## src/rtl/pcu_pkg.sv

```systemverilog
// Shared definitions for the pipelined main control unit: opcodes, ALU-op
// encodings, the control bundle and its per-stage slices.
// Optional feature macro: PCU_JUMP_EN (adds the j opcode).
package pcu_pkg;

  localparam logic [5:0] OP_RTYPE = 6'b000000;
  localparam logic [5:0] OP_LW    = 6'b100011;
  localparam logic [5:0] OP_SW    = 6'b101011;
  localparam logic [5:0] OP_BEQ   = 6'b000100;
  localparam logic [5:0] OP_ADDI  = 6'b001000;
  localparam logic [5:0] OP_ANDI  = 6'b001100;
  localparam logic [5:0] OP_ORI   = 6'b001101;
  localparam logic [5:0] OP_SLTI  = 6'b001010;
`ifdef PCU_JUMP_EN
  localparam logic [5:0] OP_J     = 6'b000010;
`endif

  localparam logic [2:0] ALU_ADD   = 3'b000;
  localparam logic [2:0] ALU_SUB   = 3'b001;
  localparam logic [2:0] ALU_FUNCT = 3'b010;
  localparam logic [2:0] ALU_AND   = 3'b011;
  localparam logic [2:0] ALU_OR    = 3'b100;
  localparam logic [2:0] ALU_SLT   = 3'b101;

  typedef struct packed {
    logic       reg_dst;
    logic       alu_src;
    logic [2:0] alu_op;
    logic       branch;
    logic       mem_read;
    logic       mem_write;
    logic       mem_to_reg;
    logic       reg_write;
  } ctrl_bundle_t;

  typedef struct packed {
    logic       reg_dst;
    logic       alu_src;
    logic [2:0] alu_op;
  } ex_ctrl_t;

  typedef struct packed {
    logic branch;
    logic mem_read;
    logic mem_write;
  } mem_ctrl_t;

  typedef struct packed {
    logic mem_to_reg;
    logic reg_write;
  } wb_ctrl_t;

  localparam ctrl_bundle_t CTRL_BUBBLE = '0;

  function automatic ex_ctrl_t ex_slice(input ctrl_bundle_t b);
    return '{reg_dst: b.reg_dst, alu_src: b.alu_src, alu_op: b.alu_op};
  endfunction

  function automatic mem_ctrl_t mem_slice(input ctrl_bundle_t b);
    return '{branch: b.branch, mem_read: b.mem_read, mem_write: b.mem_write};
  endfunction

  function automatic wb_ctrl_t wb_slice(input ctrl_bundle_t b);
    return '{mem_to_reg: b.mem_to_reg, reg_write: b.reg_write};
  endfunction

endpackage

```

## src/rtl/pipelined_control_unit_decoder.sv

```systemverilog
// Combinational opcode decoder: produces the control bundle for the ID-stage
// instruction, whether it reads rt, and an illegal-opcode flag.
// Optional feature macro: PCU_JUMP_EN (j decodes as a bubble plus jump flag).
module pcu_decoder
  import pcu_pkg::*;
#(
  parameter int OPCODE_W = 6
) (
  input  logic [OPCODE_W-1:0] opcode,
  input  logic                id_valid,
`ifdef PCU_JUMP_EN
  output logic                jump,
`endif
  output ctrl_bundle_t        bundle,
  output logic                uses_rt,
  output logic                illegal
);

  logic known;
  logic jump_op;

  // Table lookup; an invalid slot or unknown opcode yields the bubble bundle.
  always_comb begin
    bundle  = CTRL_BUBBLE;
    uses_rt = 1'b0;
    known   = 1'b1;
    jump_op = 1'b0;
    case (opcode)
      OPCODE_W'(OP_RTYPE): begin
        bundle  = '{1'b1, 1'b0, ALU_FUNCT, 1'b0, 1'b0, 1'b0, 1'b0, 1'b1};
        uses_rt = 1'b1;
      end
      OPCODE_W'(OP_LW):   bundle = '{1'b0, 1'b1, ALU_ADD, 1'b0, 1'b1, 1'b0, 1'b1, 1'b1};
      OPCODE_W'(OP_SW): begin
        bundle  = '{1'b0, 1'b1, ALU_ADD, 1'b0, 1'b0, 1'b1, 1'b0, 1'b0};
        uses_rt = 1'b1;
      end
      OPCODE_W'(OP_BEQ): begin
        bundle  = '{1'b0, 1'b0, ALU_SUB, 1'b1, 1'b0, 1'b0, 1'b0, 1'b0};
        uses_rt = 1'b1;
      end
      OPCODE_W'(OP_ADDI): bundle = '{1'b0, 1'b1, ALU_ADD, 1'b0, 1'b0, 1'b0, 1'b0, 1'b1};
      OPCODE_W'(OP_ANDI): bundle = '{1'b0, 1'b1, ALU_AND, 1'b0, 1'b0, 1'b0, 1'b0, 1'b1};
      OPCODE_W'(OP_ORI):  bundle = '{1'b0, 1'b1, ALU_OR,  1'b0, 1'b0, 1'b0, 1'b0, 1'b1};
      OPCODE_W'(OP_SLTI): bundle = '{1'b0, 1'b1, ALU_SLT, 1'b0, 1'b0, 1'b0, 1'b0, 1'b1};
`ifdef PCU_JUMP_EN
      OPCODE_W'(OP_J):    jump_op = 1'b1;
`endif
      default:            known = 1'b0;
    endcase
    if (!id_valid) begin
      bundle = CTRL_BUBBLE;
    end
  end

  assign illegal = id_valid & ~known;
`ifdef PCU_JUMP_EN
  assign jump    = id_valid & jump_op;
`endif

endmodule

```

## src/rtl/pipelined_control_unit.sv

```systemverilog
// Main control for the 5-stage pipeline: decodes in ID and carries the control
// bundle through ID/EX, EX/MEM and MEM/WB, with load-use bubble insertion,
// external freeze and branch flush.
// Optional feature macro: PCU_JUMP_EN (adds jump_id output).
module pipelined_control_unit
  import pcu_pkg::*;
#(
  parameter int OPCODE_W = 6,
  parameter int REG_W    = 5,
  parameter int ALUOP_W  = 3
) (
  input  logic                clk,
  input  logic                rst,
  input  logic                id_valid,
  input  logic [OPCODE_W-1:0] opcode_id,
  input  logic [REG_W-1:0]    rs_id,
  input  logic [REG_W-1:0]    rt_id,
  input  logic                ext_stall,
  input  logic                flush,
`ifdef PCU_JUMP_EN
  output logic                jump_id,
`endif
  output logic                load_use_stall,
  output logic                illegal_id,
  output logic                ex_reg_dst,
  output logic                ex_alu_src,
  output logic [ALUOP_W-1:0]  ex_alu_op,
  output logic [REG_W-1:0]    ex_rt,
  output logic                mem_branch,
  output logic                mem_mem_read,
  output logic                mem_mem_write,
  output logic                wb_mem_to_reg,
  output logic                wb_reg_write
);

  ctrl_bundle_t dec_bundle;
  logic         dec_uses_rt;

  // ID/EX register contents
  ex_ctrl_t     idex_ex;
  mem_ctrl_t    idex_mem;
  wb_ctrl_t     idex_wb;
  logic [REG_W-1:0] idex_rt;
  // EX/MEM register contents
  mem_ctrl_t    exmem_mem;
  wb_ctrl_t     exmem_wb;
  // MEM/WB register contents
  wb_ctrl_t     memwb_wb;

  pcu_decoder #(.OPCODE_W(OPCODE_W)) u_decoder (
    .opcode   (opcode_id),
    .id_valid (id_valid),
`ifdef PCU_JUMP_EN
    .jump     (jump_id),
`endif
    .bundle   (dec_bundle),
    .uses_rt  (dec_uses_rt),
    .illegal  (illegal_id)
  );

  // A load in EX whose destination feeds the ID instruction forces one bubble.
  assign load_use_stall = id_valid & idex_mem.mem_read & (idex_rt != '0) &
                          ((idex_rt == rs_id) | (dec_uses_rt & (idex_rt == rt_id)));

  // Stage registers: freeze > flush > load-use bubble > advance.
  always_ff @(posedge clk or posedge rst) begin
    if (rst) begin
      idex_ex   <= '0;
      idex_mem  <= '0;
      idex_wb   <= '0;
      idex_rt   <= '0;
      exmem_mem <= '0;
      exmem_wb  <= '0;
      memwb_wb  <= '0;
    end else if (!ext_stall) begin
      memwb_wb <= exmem_wb;
      if (flush) begin
        exmem_mem <= '0;
        exmem_wb  <= '0;
      end else begin
        exmem_mem <= idex_mem;
        exmem_wb  <= idex_wb;
      end
      if (flush || load_use_stall) begin
        idex_ex  <= '0;
        idex_mem <= '0;
        idex_wb  <= '0;
        idex_rt  <= '0;
      end else begin
        idex_ex  <= ex_slice(dec_bundle);
        idex_mem <= mem_slice(dec_bundle);
        idex_wb  <= wb_slice(dec_bundle);
        // Bubbles (invalid, illegal, jump) carry rt = 0 as well.
        idex_rt  <= (dec_bundle != CTRL_BUBBLE) ? rt_id : '0;
      end
    end
  end

  assign ex_reg_dst    = idex_ex.reg_dst;
  assign ex_alu_src    = idex_ex.alu_src;
  assign ex_alu_op     = ALUOP_W'(idex_ex.alu_op);
  assign ex_rt         = idex_rt;
  assign mem_branch    = exmem_mem.branch;
  assign mem_mem_read  = exmem_mem.mem_read;
  assign mem_mem_write = exmem_mem.mem_write;
  assign wb_mem_to_reg = memwb_wb.mem_to_reg;
  assign wb_reg_write  = memwb_wb.reg_write;

endmodule

```

## config.mk

```make
export PLATFORM = asap7
export DESIGN_NAME = pipelined_control_unit
export DESIGN_NICKNAME = d
export VERILOG_FILES = /design/src/rtl/pcu_pkg.sv /design/src/rtl/pipelined_control_unit_decoder.sv /design/src/rtl/pipelined_control_unit.sv
export SDC_FILE = /design/constraint.sdc
export NUM_CORES = 1
export LEC_CHECK = 0
export BUFFER_PORTS_ARGS = -buffer_cell BUFx3_ASAP7_75t_R
export CAP_MARGIN = 10
export CORE_MARGIN = 1
export CORE_UTILIZATION = 40
export CORNER = TC
export DETAILED_ROUTE_END_ITERATION = 7
export GPL_TIMING_DRIVEN = 0
export PLACE_DENSITY_LB_ADDON = 0.1
export SETUP_SLACK_MARGIN = 10.0
export SLEW_MARGIN = 15
export SYNTH_ARGS = -nofsm -noshare
export SYNTH_HDL_FRONTEND = slang
export SYNTH_SLANG_ARGS = --single-unit
```

## constraint.sdc

```tcl
# times in ps, capacitances in fF
create_clock -name clk -period 655 [get_ports clk]
set_clock_uncertainty 10 [all_clocks]
set_input_delay 163.75 -clock clk [delete_from_list [all_inputs] [get_ports clk]]
set_output_delay 163.75 -clock clk [all_outputs]
set_load 2 [all_outputs]
```

Word level (Yosys, flattened, before mapping)
Index checks and enable logic that the tools add are counted.

storage, ports and cells
  bits in latches = 0
  bits of input ports = 21
  bits in read-only memories = 0
  memory bits (writable) = 0
  output and inout port bits = 17
  register bits = 22
  memories = 0
  logic and storage cells = 49

operators by class
  multiply operators = 0
  divide/modulo/power cells = 0
  order comparisons = 0
  add/sub/neg operators = 0
  shift operators = 0
  equal/unequal tests = 9
  reductions and logical operators = 6
  multiplexer cells = 11
  bitwise operators = 7

operator list
  kind                number
  $pmux 10 s8         1
  $eq 6x4->1 const B  4
  $mux 5              3
  $eq 6x6->1 const B  2
  $eq 5x5->1          2
  $mux 10             1
  $reduce_bool 10->1  1
  $reduce_or 8->1     1
  $eq 6x3->1 const B  1
  $logic_not 6->1     1
  $mux 3              2
  $and 1x1->1         5
  $reduce_bool 5->1   1
  $mux 2              2
  $reduce_or 3->1     1
  $mux 1              2
  $logic_or 1x1->1    1
  $not 1->1           1
  $or 1x1->1          1

Depth between registers and ports, before layout
Gate-level depths: netlist of the first run.

  depth in word-level cells = 8
  gate-level depth with buffers = 6
  mapped depth without buffers = 5

Cells and area by module
From an unflattened synthesis of the first run, not the netlist that was laid out.

second synthesis, totals
  cell total of the unflattened synthesis = 181
  area total of the unflattened synthesis = 23.401 um2

by module, submodules not included
  module                  area an instance (um2)  instances  cells each  sequential area each (um2)
  pipelined_control_unit  19.625                  1          140         8.340
  pcu_decoder             3.776                   1          41          0.000

Worst setup path after synthesis of the first run
OpenSTA, ideal clock, no wires.

  path type = input-to-output
  from = in opcode_id[3]
  to = out load_use_stall
  setup slack = 139.6 ps
  required time = 481.2 ps
  stages = 6
  arrival = 341.6 ps
  path buffers = 1
  cell sequence = BUFx3 OR2x2 OA33x2 OR5x1 OA21x2 INVx1

between the ends
  cells in the longest elaborated chain, start to end = 6
  elaborated cells on any way between the ends = 8
  classes of those cells = eq/ne (2); mux (1); bitwise (3); reduce/logical (2)

ends and longest elaborated chain
  item                                  line                                  text
  start, declared                       pipelined_control_unit.sv:15          input logic [OPCODE_W-1:0] opcode_id,
  $eq 6x6->1 (tied with other cells)    pipelined_control_unit_decoder.sv:28  case (opcode)
  $reduce_or 3->1 (no source line) (*)  n/a
  $mux 1 (*)                            pipelined_control_unit_decoder.sv:28
  $and 1x1->1 (*)                       pipelined_control_unit.sv:63          ((idex_rt == rs_id) | (dec_uses_rt & (idex_rt == rt_id)));
  $or 1x1->1 (*)                        pipelined_control_unit.sv:63
  $and 1x1->1 (*)                       pipelined_control_unit.sv:62          assign load_use_stall = id_valid & idex_mem.mem_read & (idex_rt != '0) &
  end, declared                         pipelined_control_unit.sv:23          output logic load_use_stall,

Every way passes the cells marked *; elsewhere a longest branch is shown, timed or not.

Worst setup path after layout of the first run
Ends and elaborated chain as after synthesis.

==> results_dict.tcl, run 1 <==
set metrics [dict create \
    numCtsBuffers 3 \
    path_max_fanout 9 \
    switching_share 0.3571 \
    gp_congestion 0.4743 \
    timing.max_cap.violations 0 \
    p_clk_frac 0.298 \
    startpoint "opcode_id[3]" \
    p_comb_frac 0.282 \
    grt_max_degree 21 \
    syn_inst 124 \
    p_leak_nw 16.52 \
    tightest_slew_ps 172.5 \
    period_minus_slack_ps 542.4 \
    powerDensity_nw_per_um2 2262 \
    hold_path_depth 1 \
    netlist_top_cells_area "DFFASRHQNx1 44%, XNOR2x2 10%, AO32x1 8.9%" \
    ff2ff_path_depth 5 \
    critPathLaunchType "input pin" \
    gr-total-overflow 0 \
    synth_top_area_share 0.4433 \
    die_w_microns 8.538 \
    clk_latency_ps 46 \
    ios 38 \
    vias 1359 \
    drc 0 \
    area_growth_pct 31.89 \
    track_usage 0.06659 \
    ys_types 25 \
    p_seq_frac 0.420 \
    crit_type "in2out" \
    hpwl_microns 290.1 \
    htreeDepth 1 \
    cts-hold-fix-buffers 0 \
    cts_resized 0 \
    slowest_stage "OR5x1" \
    clkTransAtPathRegs_ps 32 \
    num_rows 23 \
    grt_pass1_wl_microns 600 \
    slew_violations 0 \
    cp-end-kind "output pin" \
    port_buffers 35 \
    cpPeakStageDelay_ps 58 \
    dpl-instance-area_sq_um 22.34 \
    netlist_area_sq_um 17.10 \
    fin_crit_sh 0.8281 \
    setup_tns_ps 0 \
    fin_nets 204 \
    synth-xor-area-share 0.1032 \
    ys_ff_latch 20 \
    ant_nets 0 \
    rsz0062_at_grt "false" \
    clock-sinks 20 \
    required_ps 481 \
    cts_setup_buffers 0 \
    drive_above_1_share 0.3481 \
    firstDrtPassIters 4 \
    yosysWarnings 1 \
    largest_reg_flops 5 \
    yosys.area_share.simple 0.1586 \
    viasPerCell 5.987 \
    max_freq_mhz 1844 \
    synth_compound_area_frac 0.2003 \
    grt_pass1_vias 1382 \
    wirelength_microns 360 \
    hold_violations 0 \
    dr.first_iter.drc_count 17 \
    final_cell_area_sq_um 22.56 \
    netSwitchingPower_uw 18.21 \
    dieArea_sq_um 72.90 \
    hp-start "mem_branch$_DFFE_PP0N_" \
    clk_path_buf_depth 2 \
    clockRootBuffer "BUFx2" \
    setup_viol 0 \
    cts_tree "done" \
    status "finished, final reports clean" \
    cp.arrival_ps 369 \
    path_cells "BUFx3 -> INVx1 -> OA33x2 -> OR5x1 -> OA21x2 -> INVx1 -> BUFx3" \
    yosysTopAreaCell "DFFASRHQNx1" \
    start_util 0.4250 \
    synthAdderAreaFrac 0 \
    die_y_microns 8.538 \
    ff2ff_setup_slack_ps 364 \
    maxSlewHeadroom 0.4610 \
    ir_drop_mv 0.7539 \
    syn_avg_cell_area_sq_um 0.1379 \
    insertedDiodeCount 0 \
    fillers 245 \
    r2r_start "ex_rt[2]$_DFFE_PP0N_" \
    p_int_uw 32.78 \
    wire_per_inst_microns 1.586 \
    hold_class "reg2reg" \
    coreArea_sq_um 40.24 \
    yosysSeqAreaShare 0.4433 \
    synth_comb_area_leader "compound AO/OA/AOI/OAI gates" \
]
## cell usage in the layout (no fill, tap or decap), drive strengths merged
cell type  count
INV           29
OA21           6
BUF           42
TIEHI         20
OR4            1
AND2           1
AO221          1
OR2            1
NAND2          3
OA33           1
OR3            7
NAND3          1
AO22           1
AO21           2
OR5            2
AOI21          1
XNOR2         11
OA211          1
OAI21          4
NOR2           3
AND5           1
DFFASRHQN     20
AO32          13
AND3           9
## path summary, 6_finish.rpt
check	end
worst max register to register	idex_mem[0]$_DFFE_PP0N_
worst min-delay path	mem_branch$_DFFE_PP0N_
max in group asynchronous	ex_reg_dst$_DFFE_PP0N_
worst max-delay path	load_use_stall
min in group asynchronous	wb_mem_to_reg$_DFFE_PP0N_
worst min register to register	mem_branch$_DFFE_PP0N_
## cell usage after synthesis
cell         count
INVx1           29
DFFASRHQNx1     20
AO32x1          13
XNOR2x2         11
AND3x1           9
OR3x1            7
OA21x2           6
OAI21x1          4
BUFx2            3
NAND2x1          3
NOR2x1           3
AO21x1           2
OR5x1            2
AND2x2           1
AND5x1           1
AO221x1          1
AO22x1           1
AOI21x1          1
BUFx3            1
NAND3x1          1
OA211x2          1
OA33x2           1
OR2x2            1
OR4x1            1
TIEHIx1          1
## layer usage
| layer | routed length (microns) | vias to the layer above | share of wire | global-route usage |
|---|---|---|---|---|
| M5 | 22 | 0 | 0.061 | 0.03100 |
| M1 | - | 523 | - | - |
| M7 | 0 | - | 0 | 0 |
| M6 | 0 | 0 | 0 | 0 |
| M4 | 37 | 26 | 0.10 | 0.02896 |
| M3 | 175 | 84 | 0.49 | 0.1309 |
| M2 | 125 | 726 | 0.35 | 0.1367 |
## final cells by class
cell class,count,area [sq um],share of cell area
plain buffers,4,0.3062,0.01357
clock buffers,3,0.2187,0.009696
inverters,29,1.268,0.05624
multi-input cells,70,7.902,0.3504
flip-flops and latches,20,7.582,0.3361
well taps,46,1.341,0.05947
tie cells,20,0.8748,0.03878
repair buffers,35,3.062,0.1357
## kinds of logic (layout without fill, tap and decap cells)
group                  Yosys count  count (layout)
other                            1              20
buffers and inverters           33              71
AND/OR/NAND/NOR                 29              29
AO/OA/AOI/OAI                   30              30
XOR/XNOR                        11              11
flip-flops                      20              20
## power groups by stage
stage / Combinational (mW) / Clock, mW / Sequential, mW
2_1_floorplan: 0.00900 / 0 / 0.0221
3_3_place_gp: 0.0141 / 0 / 0.0221
3_5_place_dp: 0.0144 / 0 / 0.0222
4_1_cts: 0.0144 / 0.0156 / 0.0214
5_1_grt: 0.0151 / 0.0164 / 0.0214
6_report: 0.0144 / 0.0152 / 0.0214
## through the flow
stage / worst slack [ps] / power (mW) / std cells / utilization / hold slack (ps)
global route: 105.6 / 0.05294 / 227 / 0.5605 / 46.60
CTS: 114.2 / 0.05146 / 227 / 0.5605 / 45.34
finish: 112.6 / 0.05101 / 227 / 0.5605 / 45.45
global placement: 115.5 / 0.03624 / 224 / 0.5551 / 46.99
detailed placement: 113.9 / 0.03654 / 224 / 0.5551 / 47.32
floorplan: 139.6 / 0.03110 / 143 / - / 45.23
## worst max-delay path, delay by kind of cell
| kind | cells | cell delay (ps) |
|---|---|---|
| simple gates | 1 | 58 |
| compound gates | 2 | 73 |
| buf+inv | 4 | 72 |
(Power assumes the default switching activity.)
==> inputs of run 2 (changes only) <==
--- a/config.mk
+++ b/config.mk
@@ -5,6 +5,7 @@
 export SDC_FILE = /design/constraint.sdc
 export NUM_CORES = 1
 export LEC_CHECK = 0
+export ABC_AREA = 1
 export BUFFER_PORTS_ARGS = -buffer_cell BUFx3_ASAP7_75t_R
 export CAP_MARGIN = 10
 export CORE_MARGIN = 1
==> constraint.sdc (replaced) <==
# times in ps, capacitances in fF
create_clock -name clk -period 435 [get_ports clk]
set_clock_uncertainty 10 [all_clocks]
set_input_delay 108.75 -clock clk [delete_from_list [all_inputs] [get_ports clk]]
set_output_delay 108.75 -clock clk [all_outputs]
set_load 2 [all_outputs]
==> run 2 against run 1 <==
Effect of this change: setup slack worse by 67 ps; sequential power is 43% higher; core utilization is 1.3 points lower; die area is 13% higher; design area is 15% higher; via count is 5.4% higher; flip-flop and latch count stayed put; worst hold slack better by 1.0 ps; critical endpoint is now illegal_id; largest cell class unchanged; highest routed layer unchanged.
==> results_dict.tcl, run 2 <==
set metrics [dict create \
    syn_inst 158 \
    required_ps 316 \
    synth-main-ff-cell "DFFASRHQNx1" \
    grt_max_degree 21 \
    tightest_slew_ps 175.9 \
    synthTopCellsByCount "28 x INVx1, 23 x NAND2x1, 20 x DFFASRHQNx1" \
    synth_compound_area_frac 0.1623 \
    cp-end-kind "output pin" \
    dieArea_sq_um 82.66 \
    ys_types 24 \
    wire_per_inst_microns 1.418 \
    largest_reg_flops 5 \
    p_leak_nw 20.19 \
    numCtsBuffers 3 \
    clk_latency_ps 48 \
    grt_busiest_layer "M2" \
    track_usage 0.06293 \
    ios 38 \
    clk_path_buf_depth 2 \
    layout_commonest_cell "BUFx3" \
    grt_pass1_wl_microns 644 \
    synth_comb_area_leader "simple AND/OR/NAND/NOR gates" \
    firstDrtPassIters 2 \
    hold_class "reg2reg" \
    start_util 0.4246 \
    gp_congestion 0.4951 \
    hold_violations 0 \
    final_cell_mix "37 x BUFx3, 28 x INVx1, 23 x NAND2x1, 20 x DFFASRHQNx1, 20 x TIEHIx1" \
    ys_ff_latch 20 \
    status "finished, final reports clean" \
    critPathLaunchType "input pin" \
    ant_nets 0 \
    yosysMostFrequentCell "INVx1" \
    htreeDepth 1 \
    path_max_fanout 5 \
    port_buffers 37 \
    cts_tree "done" \
    gr-total-overflow 0 \
    setup_tns_ps 0 \
    ir_drop_mv 0.9264 \
    num_rows 25 \
    cts_setup_buffers 0 \
    period_minus_slack_ps 389.3 \
    die_y_microns 9.092 \
    synth_top_area_share 0.3768 \
    power_uw 80.95 \
    drc 0 \
    crit_type "in2out" \
    grt_pass1_vias 1468 \
    fillers 288 \
    slew_violations 0 \
    dr.first_iter.drc_count 7 \
    netlist_top_cells_area "DFFASRHQNx1 38%, NAND2x1 10%, OAI21x1 9.3%" \
    yosysTopAreaCell "DFFASRHQNx1" \
    cts_resized 0 \
    cts-hold-fix-buffers 0 \
    clockRootBuffer "BUFx2" \
    yosysSeqAreaShare 0.3768 \
    max_freq_mhz 2568 \
    insertedDiodeCount 0 \
    gr-usage-m2 0.1376 \
    setup_viol 0 \
    fin_crit_sh 0.8950 \
    yosys.area_share.simple 0.2935 \
    viasPerCell 5.343 \
    hpwl_microns 317.5 \
    syn_avg_cell_area_sq_um 0.1273 \
    synthArstFlopShare 1.000 \
    die_w_microns 9.092 \
    yosysWarnings 1 \
    timing.hold.ws_ps 46.45 \
    powerDensity_nw_per_um2 3121 \
    fin_nets 240 \
    area_growth_pct 28.92 \
    synthAdderAreaFrac 0 \
    cp.arrival_ps 271 \
    use_m4 0.02275 \
    vias 1432 \
    timing.max_cap.violations 0 \
    clock-sinks 20 \
    clkTransAtPathRegs_ps 39 \
    rsz0062_at_grt "false" \
    drive_above_1_share 0.3165 \
    wirelength_microns 380 \
    grt_use_m3 0.1210 \
    netlist_area_sq_um 20.12 \
    coreArea_sq_um 47.39 \
    synth-xor-area-share 0.07971 \
    maxSlewHeadroom 0.4503 \
]
[run 2: changes by cell type after synthesis, moves of 3 or more]
cell,delta
XNOR2x2,-3
OR3x1,-3
AO21x1,+5
AND3x1,-5
NOR2x1,+11
NAND2x1,+20
OA21x2,-6
AOI21x1,+3
AND2x2,+6
OAI21x1,+12
AO32x1,-13
[run 2: final cells by class]
cell class	instances	area, sq um	share of cell area
tie cells	20	0.8748	0.03373
well taps	50	1.458	0.05621
inverters	31	1.429	0.05509
clock inverters	1	0.07290	0.002811
repair buffers	37	3.237	0.1248
flip-flops and latches	20	7.582	0.2923
multi-input cells	102	10.77	0.4154
plain buffers	4	0.2916	0.01124
clock buffers	3	0.2187	0.008432
[run 2: path summary, 6_finish.rpt]
path / start / end / slack [ps] / cells past startpoint
min: exmem_wb[0]$_DFFE_PP0N_ / exmem_wb[0]$_DFFE_PP0N_ / 46 / 1
max reg2reg: ex_rt[3]$_DFFE_PP0N_ / ex_alu_op[2]$_DFFE_PP0N_ / 165 / 7
min reg2reg: exmem_wb[0]$_DFFE_PP0N_ / exmem_wb[0]$_DFFE_PP0N_ / 46 / 1
max: opcode_id[2] / illegal_id / 46 / 8
max in group asynchronous: rst / ex_rt[2]$_DFFE_PP0N_ / 296 / 2
min in group asynchronous: rst / ex_rt[1]$_DFFE_PP0N_ / 85 / 2
[run 2: metrics by stage]
stage	cell area (sq um)	setup WS, ps	util	cells
2_1_floorplan	20.95	93.50	-	177
3_3_place_gp	25.65	46.73	0.5412	264
3_5_place_dp	25.65	44.53	0.5412	264
4_1_cts	25.94	44.67	0.5474	268
5_1_grt	25.94	39.52	0.5474	268
6_report	25.94	45.66	0.5474	268
[run 2: worst max-delay path, stage by stage]
cell     delay (ps)
BUFx3            18
INVx4            11
NAND2x1          11
OR3x1            35
AOI21x1          25
NOR2x2           21
AND3x1           20
BUFx3            19
[run 2: cell families (layout without fill, tap and decap cells)]
group	count (synthesis)	in the layout
AO/OA/AOI/OAI	29	29
XOR/XNOR	10	10
buffers and inverters	35	76
flip-flops	20	20
other	1	20
AND/OR/NAND/NOR	63	63
[run 2: power breakdown]
| group | switching (mW) | internal, mW |
|---|---|---|
| combinational | 0.0138 | 0.00997 |
| sequential | 0.000463 | 0.0301 |
| clock | 0.0185 | 0.00814 |
| total | 0.0327 | 0.0482 |
[run 2: metal layers]
layer  wire [microns]  part of all wire
M2                154              0.41
M3                174              0.46
M4                 31             0.082
M5                 20             0.053
M6                  0                 0
M7                  0                 0
==> inputs of run 3 (changes only) <==
==> constraint.sdc (replaced) <==
# times in ps, capacitances in fF
create_clock -name clk -period 435 [get_ports clk]
set_clock_uncertainty 10 [all_clocks]
set_input_delay 21.75 -clock clk [delete_from_list [all_inputs] [get_ports clk]]
set_output_delay 21.75 -clock clk [all_outputs]
set_load 2 [all_outputs]
==> run 3 against run 2 <==
Effect of this change: the run now ends with negative hold slack unresolved; critical path type is now reg2out; worst hold slack got worse by 49 ps; setup slack improved by 99 ps; critical path depth fell by 2; via count rose by 1.4%; combinational power rose by 6%; largest power group unchanged.
==> results_dict.tcl, run 3 (synthesis gave the netlist of run 2 again) <==
set metrics [dict create \
    final_util 0.5643 \
    cts_tree "done" \
    pre_cts_ws_ps 166.7 \
    grt_pass1_vias 1517 \
    vias 1452 \
    num_rows 25 \
    timing.hold.ws_ps -2.392 \
    firstDrtPassIters 2 \
    p_seq_frac 0.371 \
    clock-sinks 20 \
    die_y_microns 9.092 \
    setup_viol 0 \
    largest_reg_flops 5 \
    hold_class "in2async" \
    dieArea_sq_um 82.66 \
    wirelength_microns 380 \
    slew_violations 0 \
    gp_congestion 0.4951 \
    clockRootBuffer "BUFx2" \
    ios 38 \
    cts-hold-fix-buffers 11 \
    drc 0 \
    start_util 0.4246 \
    area_growth_pct 32.90 \
    cts_resized 0 \
    layout_commonest_cell "BUFx3" \
    tightest_slew_ps 175.0 \
    wire_per_inst_microns 1.362 \
    critPathLaunchType "flop" \
    finalWorstSetupSlack_ps 145.0 \
    period_minus_slack_ps 290.0 \
    max_freq_mhz 3448 \
    grt_max_degree 21 \
    netSwitchingPower_uw 33.09 \
    instances_no_fill 279 \
    rsz0062_at_grt "false" \
    cpPeakStageDelay_ps 82 \
    cp.arrival_ps 258 \
    path_max_fanout 4 \
    status "finished, violations left" \
    gr-total-overflow 0 \
    setup_tns_ps 0 \
    ff2ff_path_depth 7 \
    p_clk_frac 0.323 \
    clk_latency_ps 48 \
    required_ps 403 \
    crit_family "flip-flops" \
    multiInputGateArea_sq_um 10.77 \
    powerDensity_nw_per_um2 3084 \
    p_comb_frac 0.306 \
    dpl-instance-area_sq_um 25.65 \
    path_cells "XNOR2x2 -> NOR2x1 -> NAND3x1 -> OAI21x1 -> AND2x2 -> BUFx3" \
    die_w_microns 9.092 \
    timing.critical_path.buf_inv 1 \
    maxSlewHeadroom 0.4532 \
    p_int_uw 49.36 \
    final_cell_mix "37 x BUFx3, 28 x INVx1, 23 x NAND2x1, 20 x DFFASRHQNx1, 20 x TIEHIx1" \
    fin_crit_sh 0.6667 \
    crit_cells 6 \
    coreArea_sq_um 47.39 \
    port_buffers 37 \
    timing.max_cap.violations 0 \
    grt_pass1_wl_microns 653 \
    final_cell_area_sq_um 26.74 \
    fillers 285 \
    numCtsBuffers 3 \
    wl_m3_microns 172 \
    p_leak_nw 21.01 \
    route.m4.wl_microns 30 \
    ant_nets 0 \
    dpl.cell_count 264 \
    power_uw 82.47 \
    dr.first_iter.drc_count 2 \
    ir_drop_mv 0.9272 \
    viasPerCell 5.204 \
    clkTransAtPathRegs_ps 37 \
    register_area_sq_um 7.582 \
    crit_type "reg2out" \
    track_usage 0.06348 \
    switching_share 0.4012 \
    insertedDiodeCount 0 \
    clk_path_buf_depth 2 \
    hold_violations 8 \
    cts_setup_buffers 0 \
    htreeDepth 1 \
    violations "negative hold slack" \
    hpwl_microns 317.5 \
    fin_nets 251 \
    drive_above_1_share 0.3493 \
    m2_length_microns 156 \
    cp-end-kind "output pin" \
    slowest_stage "DFFASRHQNx1" \
]
run 3: changes by cell type in the layout (fill, tap and decap cells not counted), sizes merged:
cell,change
BUF,+11
run 3: power groups by stage:
| stage | clock network [mW] | logic (mW) | registers, mW |
|---|---|---|---|
| after floorplan | 0 | 0.0157 | 0.0317 |
| after global placement | 0 | 0.0236 | 0.0317 |
| after detailed placement | 0 | 0.0238 | 0.0318 |
| after CTS | 0.0269 | 0.0254 | 0.0306 |
| after global routing | 0.0289 | 0.0266 | 0.0306 |
| final | 0.0266 | 0.0253 | 0.0306 |
run 3: area by class of cell:
class                      count  area share
buffer                         4     0.01091
clock buffer                   3    0.008179
clock inverter                 1    0.002726
inverter                      31     0.05344
multi-input combinational    102      0.4029
sequential                    20      0.2835
tap                           50     0.05453
tie                           20     0.03272
timing repair buffer          48      0.1510
run 3: final timing paths:
check	startpoint	to	slack, ps
max reg2reg	ex_rt[3]$_DFFE_PP0N_	ex_alu_op[2]$_DFFE_PP0N_	166
min reg2reg	exmem_wb[0]$_DFFE_PP0N_	exmem_wb[0]$_DFFE_PP0N_	47
min in group clk	ext_stall	ex_rt[3]$_DFFE_PP0N_	5
max	ex_rt[4]$_DFFE_PP0N_	load_use_stall	145
min	rst	ex_rt[1]$_DFFE_PP0N_	-2
max in group asynchronous	rst	ex_rt[2]$_DFFE_PP0N_	384
run 3: per-layer routing:
layer	vias to the layer above	global-route usage	part of all wire
M5	0	0.02489	0.053
M4	23	0.02223	0.079
M7	-	0	0
M6	0	0	0
M1	610	-	-
M2	762	0.1385	0.41
M3	57	0.1238	0.45
